[src/rtl/cnt8_core_if.sv]
// rtl/cnt8_core_if.sv - tick, control and count bundle for cnt8_core
interface cnt8_core_if;
   logic       tick_in;
   logic       en;
   logic       dir;
   logic       mode;
   logic       load;
   logic [7:0] load_val;
   logic [7:0] count;
   logic       tc;
   logic       dir_out;

   modport master (
      output tick_in, en, dir, mode, load, load_val,
      input  count, tc, dir_out
   );

   modport slave (
      input  tick_in, en, dir, mode, load, load_val,
      output count, tc, dir_out
   );
endinterface

[src/rtl/cnt8_core.sv]
// rtl/cnt8_core.sv - 8-bit up/down wrap/bounce counter stepped by a synchronised divider tick; CNT8_BCD_EN selects packed-BCD counting
module cnt8_core #(
   parameter logic [7:0] MIN_VAL = 8'h00,
`ifdef CNT8_BCD_EN
   parameter logic [7:0] MAX_VAL = 8'h99,
`else
   parameter logic [7:0] MAX_VAL = 8'hFF,
`endif
   parameter int unsigned SYNC_STAGES = 2
) (
   input logic        clk50m,
   input logic        rst_n,
   cnt8_core_if.slave bus
);

   typedef enum logic [1:0] {S_IDLE, S_UP, S_DOWN} state_t;

   // Limits as signed ints so range checks stay ordinary compares at any limit value
   localparam int MIN_I = int'(MIN_VAL);
   localparam int MAX_I = int'(MAX_VAL);

   logic [SYNC_STAGES-1:0] sync_q;
   logic                   hist_q;
   logic                   step;

   state_t     state_q, state_d;
   logic [7:0] count_q, count_d;
   logic       tc_q, tc_d;
   logic       dir_out_q, dir_out_d;

   logic [7:0] inc_v, dec_v;
   logic       at_max, at_min, inc_hits_max, dec_hits_min;

   function automatic logic [7:0] inc8(input logic [7:0] v);
`ifdef CNT8_BCD_EN
      if (v[3:0] >= 4'd9)
         return {(v[7:4] >= 4'd9) ? 4'd0 : v[7:4] + 4'd1, 4'd0};
      return {v[7:4], v[3:0] + 4'd1};
`else
      return v + 8'd1;
`endif
   endfunction

   function automatic logic [7:0] dec8(input logic [7:0] v);
`ifdef CNT8_BCD_EN
      if (v[3:0] == 4'd0)
         return {(v[7:4] == 4'd0) ? 4'd9 : v[7:4] - 4'd1, 4'd9};
      return {v[7:4], v[3:0] - 4'd1};
`else
      return v - 8'd1;
`endif
   endfunction

   // Loaded values are forced into [MIN_VAL, MAX_VAL]; a malformed BCD code saturates high first
   function automatic logic [7:0] clamp_load(input logic [7:0] v);
      logic [7:0] c;
      c = v;
`ifdef CNT8_BCD_EN
      if (v[7:4] > 4'd9 || v[3:0] > 4'd9)
         c = 8'h99;
`endif
      if (int'(c) < MIN_I)
         c = MIN_VAL;
      else if (int'(c) > MAX_I)
         c = MAX_VAL;
      return c;
   endfunction

   // Synchroniser chain plus history flop for the rising-edge detector
   always_ff @(posedge clk50m or negedge rst_n) begin
      if (!rst_n) begin
         sync_q <= '0;
         hist_q <= 1'b0;
      end else begin
         sync_q <= {sync_q[SYNC_STAGES-2:0], bus.tick_in};
         hist_q <= sync_q[SYNC_STAGES-1];
      end
   end

   assign step = sync_q[SYNC_STAGES-1] & ~hist_q;

   assign inc_v        = inc8(count_q);
   assign dec_v        = dec8(count_q);
   assign at_max       = int'(count_q) >= MAX_I;
   assign at_min       = int'(count_q) <= MIN_I;
   assign inc_hits_max = int'(inc_v) == MAX_I;
   assign dec_hits_min = int'(dec_v) == MIN_I;

   // Next state, next count and terminal-count pulse; load outranks any step
   always_comb begin
      state_d   = state_q;
      count_d   = count_q;
      tc_d      = 1'b0;
      dir_out_d = dir_out_q;

      if (bus.load) begin
         count_d = clamp_load(bus.load_val);
      end else begin
         case (state_q)
            S_IDLE: begin
               if (bus.en)
                  state_d = bus.dir ? S_UP : S_DOWN;
            end
            default: begin
               if (!bus.en) begin
                  state_d = S_IDLE;
               end else if (step) begin
                  if (!bus.mode) begin
                     // Wrap: dir is re-sampled on every step and applies to that step
                     state_d = bus.dir ? S_UP : S_DOWN;
                     if (bus.dir) begin
                        if (at_max) begin
                           count_d = MIN_VAL;
                           tc_d    = 1'b1;
                        end else begin
                           count_d = inc_v;
                        end
                     end else begin
                        if (at_min) begin
                           count_d = MAX_VAL;
                           tc_d    = 1'b1;
                        end else begin
                           count_d = dec_v;
                        end
                     end
                  end else if (state_q == S_UP) begin
                     // Bounce: a count already parked on the limit (after a load) just turns round
                     if (at_max) begin
                        count_d = dec_v;
                        state_d = S_DOWN;
                     end else begin
                        count_d = inc_v;
                        if (inc_hits_max) begin
                           state_d = S_DOWN;
                           tc_d    = 1'b1;
                        end
                     end
                  end else begin
                     if (at_min) begin
                        count_d = inc_v;
                        state_d = S_UP;
                     end else begin
                        count_d = dec_v;
                        if (dec_hits_min) begin
                           state_d = S_UP;
                           tc_d    = 1'b1;
                        end
                     end
                  end
               end
            end
         endcase
      end

      case (state_d)
         S_UP:    dir_out_d = 1'b1;
         S_DOWN:  dir_out_d = 1'b0;
         default: dir_out_d = dir_out_q;
      endcase
   end

   // State, count and registered outputs
   always_ff @(posedge clk50m or negedge rst_n) begin
      if (!rst_n) begin
         state_q   <= S_IDLE;
         count_q   <= MIN_VAL;
         tc_q      <= 1'b0;
         dir_out_q <= 1'b1;
      end else begin
         state_q   <= state_d;
         count_q   <= count_d;
         tc_q      <= tc_d;
         dir_out_q <= dir_out_d;
      end
   end

   assign bus.count   = count_q;
   assign bus.tc      = tc_q;
   assign bus.dir_out = dir_out_q;

endmodule

[src/flat_wrapper.sv]
// flat-port wrapper written by rule: the top's interface ports become plain ports
module cnt8_core_flat 
#(
   parameter logic [7:0] MIN_VAL = 8'h00,

   parameter logic [7:0] MAX_VAL = 8'hFF,

   parameter int unsigned SYNC_STAGES = 2
)
  (clk50m, rst_n, bus_tick_in, bus_en, bus_dir, bus_mode, bus_load, bus_load_val, bus_count, bus_tc, bus_dir_out);
  cnt8_core_if bus_i ();
  input logic clk50m;
  input logic rst_n;
  input wire logic [$bits(bus_i.tick_in)-1:0] bus_tick_in;
  input wire logic [$bits(bus_i.en)-1:0] bus_en;
  input wire logic [$bits(bus_i.dir)-1:0] bus_dir;
  input wire logic [$bits(bus_i.mode)-1:0] bus_mode;
  input wire logic [$bits(bus_i.load)-1:0] bus_load;
  input wire logic [$bits(bus_i.load_val)-1:0] bus_load_val;
  output wire logic [$bits(bus_i.count)-1:0] bus_count;
  output wire logic [$bits(bus_i.tc)-1:0] bus_tc;
  output wire logic [$bits(bus_i.dir_out)-1:0] bus_dir_out;
  assign bus_i.tick_in = bus_tick_in;
  assign bus_i.en = bus_en;
  assign bus_i.dir = bus_dir;
  assign bus_i.mode = bus_mode;
  assign bus_i.load = bus_load;
  assign bus_i.load_val = bus_load_val;
  assign bus_count = bus_i.count;
  assign bus_tc = bus_i.tc;
  assign bus_dir_out = bus_i.dir_out;
  cnt8_core #(.MIN_VAL(MIN_VAL), .MAX_VAL(MAX_VAL), .SYNC_STAGES(SYNC_STAGES)) u_core (.clk50m(clk50m), .rst_n(rst_n), .bus(bus_i));
endmodule
[config.mk]
export PLATFORM = asap7
export DESIGN_NAME = cnt8_core_flat
export DESIGN_NICKNAME = d
export VERILOG_FILES = /design/src/rtl/cnt8_core_if.sv /design/src/rtl/cnt8_core.sv /design/src/flat_wrapper.sv
export SDC_FILE = /design/constraint.sdc
export NUM_CORES = 1
export LEC_CHECK = 0
export ABC_AREA = 1
export BUFFER_PORTS_ARGS = -buffer_cell BUFx2_ASAP7_75t_R
export CAP_MARGIN = 30
export CELL_PAD_IN_SITES_DETAIL_PLACEMENT = 2
export CELL_PAD_IN_SITES_GLOBAL_PLACEMENT = 2
export CORE_MARGIN = 1
export CORE_UTILIZATION = 37
export CORNER = TC
export DETAILED_ROUTE_END_ITERATION = 7
export GPL_ROUTABILITY_DRIVEN = 0
export GPL_TIMING_DRIVEN = 0
export PLACE_DENSITY = 0.83
export REMOVE_ABC_BUFFERS = 1
export SYNTH_ARGS = -nofsm -noshare
export SYNTH_HDL_FRONTEND = slang
export SYNTH_SLANG_ARGS = --single-unit
[constraint.sdc]
# times in ps, capacitances in fF
create_clock -name clk50m -period 350 [get_ports clk50m]
set_input_delay 17.5 -clock clk50m [delete_from_list [all_inputs] [get_ports clk50m]]
set_output_delay 17.5 -clock clk50m [all_outputs]
set_load 0.5 [all_outputs]
Yosys cells after proc, flatten, opt, wreduce, memory -nomap -nowiden --
Cells that the tools add are included.
Cells by class: eq/ne operators 5, mux-type cells 37, reductions and logical operators 6, bitwise operators 2, add/sub/neg operators 2, magnitude comparators 2
Operators by type and width (number):
- $mux 8 | 11
- $mux 2 | 12
- $mux 1 | 13
- $add 8x1->8 const B | 1
- $eq 8x1->1 const B | 1
- $ge 8x8->1 const B | 1
- $le 8x1->1 const B | 1
- $logic_not 8->1 | 1
- $sub 8x1->8 const B | 1
- $reduce_bool 2->1 | 3
- $eq 2x1->1 const B | 2
- $reduce_and 3->1 | 1
- $eq 2x2->1 const B | 1
- $logic_not 2->1 | 1
- $ne 2x2->1 const B | 1
- $pmux 1 s2 | 1
- $and 1x1->1 | 1
- $not 1->1 | 1
Storage, ports and cells: output and inout bits 10, bits of input ports 15, bits in registers 15

Depth between registers and ports, before layout --
depth in word-level cells 12, mapped depth 12, mapped depth without buffers 11

Worst setup path before layout --
No wires, ideal clock.
path kind reg-to-reg, from register u_core.count_q[1] (netlist: u_core.bus.count[1]), to register u_core.dir_out_q (netlist: u_core.bus.dir_out), clock period less this slack 306.4 ps, stages on the path, launching flop included 11, data arrival time 282.4 ps, data required time 326.0 ps, buffers on the path 0, library setup time 24.0 ps, slack 43.6 ps, cells stage by stage DFFASRHQNx1 NAND2x2 NOR2x2 NAND2x2 XOR2x1 NAND2x2 AOI21x1 AOI21x1 OAI21x1 AOI21x1 AOI21x1
Between the ends: word-level cells in the longest chain between the ends 12
RTL lines:
- start: declaration | RTL line cnt8_core.sv:27 | logic [7:0] count_q, count_d;
- start signal: assignment | RTL line cnt8_core.sv:171 | count_q <= count_d;
- $add 8x1->8 / $sub 8x1->8 (equally long branches) | RTL line cnt8_core.sv:40, cnt8_core.sv:50
- $eq 8x1->1 / $logic_not 8->1 (equally long branches) | RTL line cnt8_core.sv:86, cnt8_core.sv:87
- $mux 2 (on tied branches) | RTL line cnt8_core.sv:133, cnt8_core.sv:144
- $mux 2 (on tied branches) | RTL line cnt8_core.sv:128, cnt8_core.sv:139
- $mux 2 (*) | RTL line cnt8_core.sv:126 | end else if (state_q == S_UP) begin
- $mux 2 (*) | RTL line cnt8_core.sv:108 | if (!bus.mode) begin
- $mux 2 (*) | RTL line cnt8_core.sv:107 | end else if (step) begin
- $mux 2 (*) | RTL line cnt8_core.sv:105 | if (!bus.en) begin
- $mux 2 (*) | RTL line cnt8_core.sv:99 | case (state_q)
- $mux 2 (*) | RTL line cnt8_core.sv:96 | if (bus.load) begin
- $eq 2x2->1 / $eq 2x1->1 (equally long branches) | RTL line cnt8_core.sv:155 | case (state_d)
- $pmux 1 s2 / $reduce_bool 2->1 (equally long branches)
- end signal: assignment | RTL line cnt8_core.sv:173 | dir_out_q <= dir_out_d;
- end: declaration | RTL line cnt8_core.sv:29 | logic dir_out_q, dir_out_d;
Every way passes the cells marked *; elsewhere a longest branch is shown, timed or not. A chain may end at the register's enable or synchronous reset.

Worst setup path after layout --
from register u_core.count_q[0] (netlist: u_core.bus.count[0]), to register u_core.dir_out_q (netlist: u_core.bus.dir_out)
The elaborated chain is that of the path after synthesis.

==> results.sh <==
export IMPL_status="complete, no violations"
export IMPL_power_frac_seq_pct=28.5
export IMPL_maxSlewHeadroom_pct=67.9
export IMPL_dieArea_sq_um=95.9
export IMPL_fillers=419
export IMPL_synth_most_common_cell="INVx1"
export IMPL_switching_power_mw=0.0915
export IMPL_io_pins=25
export IMPL_dp_cells=267
export IMPL_synth_cells=179
export IMPL_period_share_pct=95.3
export IMPL_ant_nets=0
export IMPL_crit_required_ps=382
export IMPL_finalNonFillerCells=281
export IMPL_max_cap_violations=0
export IMPL_hold_path_class="input port to flop"
export IMPL_synth_avg_cell_area_sq_um=0.126
export IMPL_synth_top_area_cell="DFFASRHQNx1"
export IMPL_track_usage_pct=7.27
export IMPL_synthFlopType="DFFASRHQNx1"
export IMPL_io_buffers=24
export IMPL_cts_num_sinks=15
export IMPL_grt_ovfl_total=0
export IMPL_peakVddDrop_v=0.00176
export IMPL_drc=0
export IMPL_tightest_slew_ps=103
export IMPL_syn_area_sq_um=22.5
export IMPL_clk_latency_ps=46
export IMPL_critPathKind="flop to flop"
export IMPL_finalMaxSlewViolations=0
export IMPL_drtPass1Iterations=2
export IMPL_synthArstFlopShare_pct=100
export IMPL_hpwl_um=409
export IMPL_crit_path_end_kind="flop"
export IMPL_ys_ff_latch=15
export IMPL_via_count=1803
export IMPL_power_report_internal_total_mw=0.121
export IMPL_core_rowCount=28
export IMPL_clock_path_buffers=2
export IMPL_fin_util_pct=46.0
export IMPL_synth_cell_types=34
export IMPL_finalHoldViolations=0
export IMPL_ys_seq_area_share_pct=25.3
export IMPL_final_nets=241
export IMPL_ys_top_cells_by_area="DFFASRHQNx1, NAND2x1, OAI21x1"
export IMPL_fin_skew_ps=3.20
export IMPL_grt_pass1_vias=1719
export IMPL_wl_um=548
export IMPL_ys_warn_count=1
export IMPL_worstPathMaxFanout=5
export IMPL_startpoint_type="flop"
export IMPL_grt_pass1_wl_um=880
export IMPL_p_leak_nw=18.2
export IMPL_cts_root_buf="BUFx2"
export IMPL_grt_start_max_net_pins=16
export IMPL_die_y_um=9.79
export IMPL_switching_share_pct=43.1
export IMPL_fin_worst_hold_slack_ps=1.40
export IMPL_first_iter_violations=48
export IMPL_synth_top_cell_area_share_pct=25.3
export IMPL_htreeDepth=1
export IMPL_cts_inserted_buffers=3
export IMPL_worst_endpoint_arrival_ps=365
export IMPL_drive_gt1_share_pct=38.7
export IMPL_drt_wirelength_per_cell_um=1.95
export IMPL_start_util_pct=38.5
export IMPL_power_density_nw_per_um2=7910
export IMPL_totalPowerFinal_mw=0.212
export IMPL_area_growth_pct=19.5
export IMPL_timing_fmax_mhz=3000
export IMPL_antenna_diode_count=0
export IMPL_die_w_um=9.79
export IMPL_core_area_sq_um=58.4
export IMPL_vias_per_cell=6.42
export IMPL_rsz0062_at_grt="no"
export IMPL_clk_pin_slew_ps=32
export IMPL_cts_tree="done"
export IMPL_min_period_ps=334
export IMPL_fin_tns_setup_ps=0
export IMPL_p_comb_share_pct=52.7
export IMPL_setup_violations=0
export IMPL_synthTopCellsByCount="INVx1, NAND2x1, AO21x1, DFFASRHQNx1, NOR2x1"
export IMPL_p_clk_share_pct=18.7
## critical path, stage by stage (launching register included)
cell	delay, ps
DFFASRHQNx1	92
NAND2x2	31
NOR2x2	26
NAND2x2	27
XOR2x1	35
NAND2x2	16
AOI21x1	16
AOI21x1	14
OAI21x1	25
AOI21x1	16
AOI21x1	15
## layer usage
metal  track usage (%)  part of all wire [%]  routed length, um  up-vias
M2                17.1                    40                220     1022
M1                   -                     -                  -      670
M6                   0                     0                  0        0
M3                14.6                    50                273       94
M5                1.75                   2.4                 13        0
M4                1.76                   7.5                 41       17
M7                   0                     0                  0        -
## cells by family (layout without fill, tap and decap cells)
| family | Yosys count | count (layout) | share of synthesized area (%) |
|---|---|---|---|
| AOI/OAI and AO/OA | 61 | 61 | 30.3 |
| and+or+nand+nor | 59 | 59 | 27.8 |
| buffers and inverters | 34 | 66 | 9.93 |
| DFF | 15 | 15 | 25.3 |
| xor gates and xnor gates | 9 | 9 | 6.49 |
| other | 1 | 15 | 0.195 |
## stage by stage
stage                     setup WS (ps)  cell area, sq um
after global routing               3.41              26.8
after CTS                          10.9              26.7
final                              16.4              26.8
after floorplan                    39.1              22.3
after global placement             14.6              25.7
after detailed placement           10.9              25.7
## flip-flops by register name (all words and copies together), names as in the netlist
signal              count
u_core.bus.count        8
u_core.hist_q           1
u_core.sync_q           2
u_core.state_q          2
u_core.bus.dir_out      1
u_core.bus.tc           1
## final cells by class
class / count / area, sq um / share of cell area, %
Tap cell: 56 / 1.63 / 6.08
Timing Repair Buffer: 34 / 2.51 / 9.34
Clock buffer: 4 / 0.423 / 1.58
Multi-Input combinational cell: 129 / 14.5 / 54.0
Inverter: 28 / 1.43 / 5.32
Tie cell: 15 / 0.656 / 2.44
Sequential cell: 15 / 5.69 / 21.2
## cell usage in the layout, fill, tap and decap left out, drive strengths merged, types with 2 or more instances in the layout
master and n:
BUF 38, INV 28, NAND2 23, NOR2 18, AO21 15, DFFASRHQN 15
TIEHI 15, OAI21 12, AOI21 10, XOR2 9, OA21 8, AND2 7
OA211 6, AO221 5, NAND3 4, OR3 3, AND3 2, OAI22 2
AO22 2
## power groups by stage
stage	logic [mW]	registers (mW)	clock network (mW)
finish	0.112	0.0605	0.0398
global route	0.118	0.0613	0.0414
CTS	0.110	0.0612	0.0400
detailed placement	0.108	0.0624	0
global placement	0.107	0.0622	0
floorplan	0.0878	0.0611	0
## final timing paths
check	cells past startpoint	startpoint	to	slack [ps]
setup / recovery	10	u_core.bus.count[0]	u_core.bus.dir_out	16
hold / removal	4	bus_load_val[5]	u_core.bus.count[5]	1
setup reg to reg	10	u_core.bus.count[0]	u_core.bus.dir_out	16
hold reg to reg	1	u_core.sync_q[0]	u_core.sync_q[1]	47
max in group asynchronous	3	rst_n	u_core.bus.dir_out	302
min in group asynchronous	3	rst_n	u_core.bus.count[1]	5
## timing repair
| item | CTS | global route |
|---|---|---|
| hold endpoints to repair | 19 | 0 |
| setup buffers | 0 | 2 |
| hold buffers | 8 | 0 |
| endpoints found under the setup margin | 0 | 1 |
| resized for setup | 0 | 0 |
Note: power is estimated with default switching activity, not from simulation.
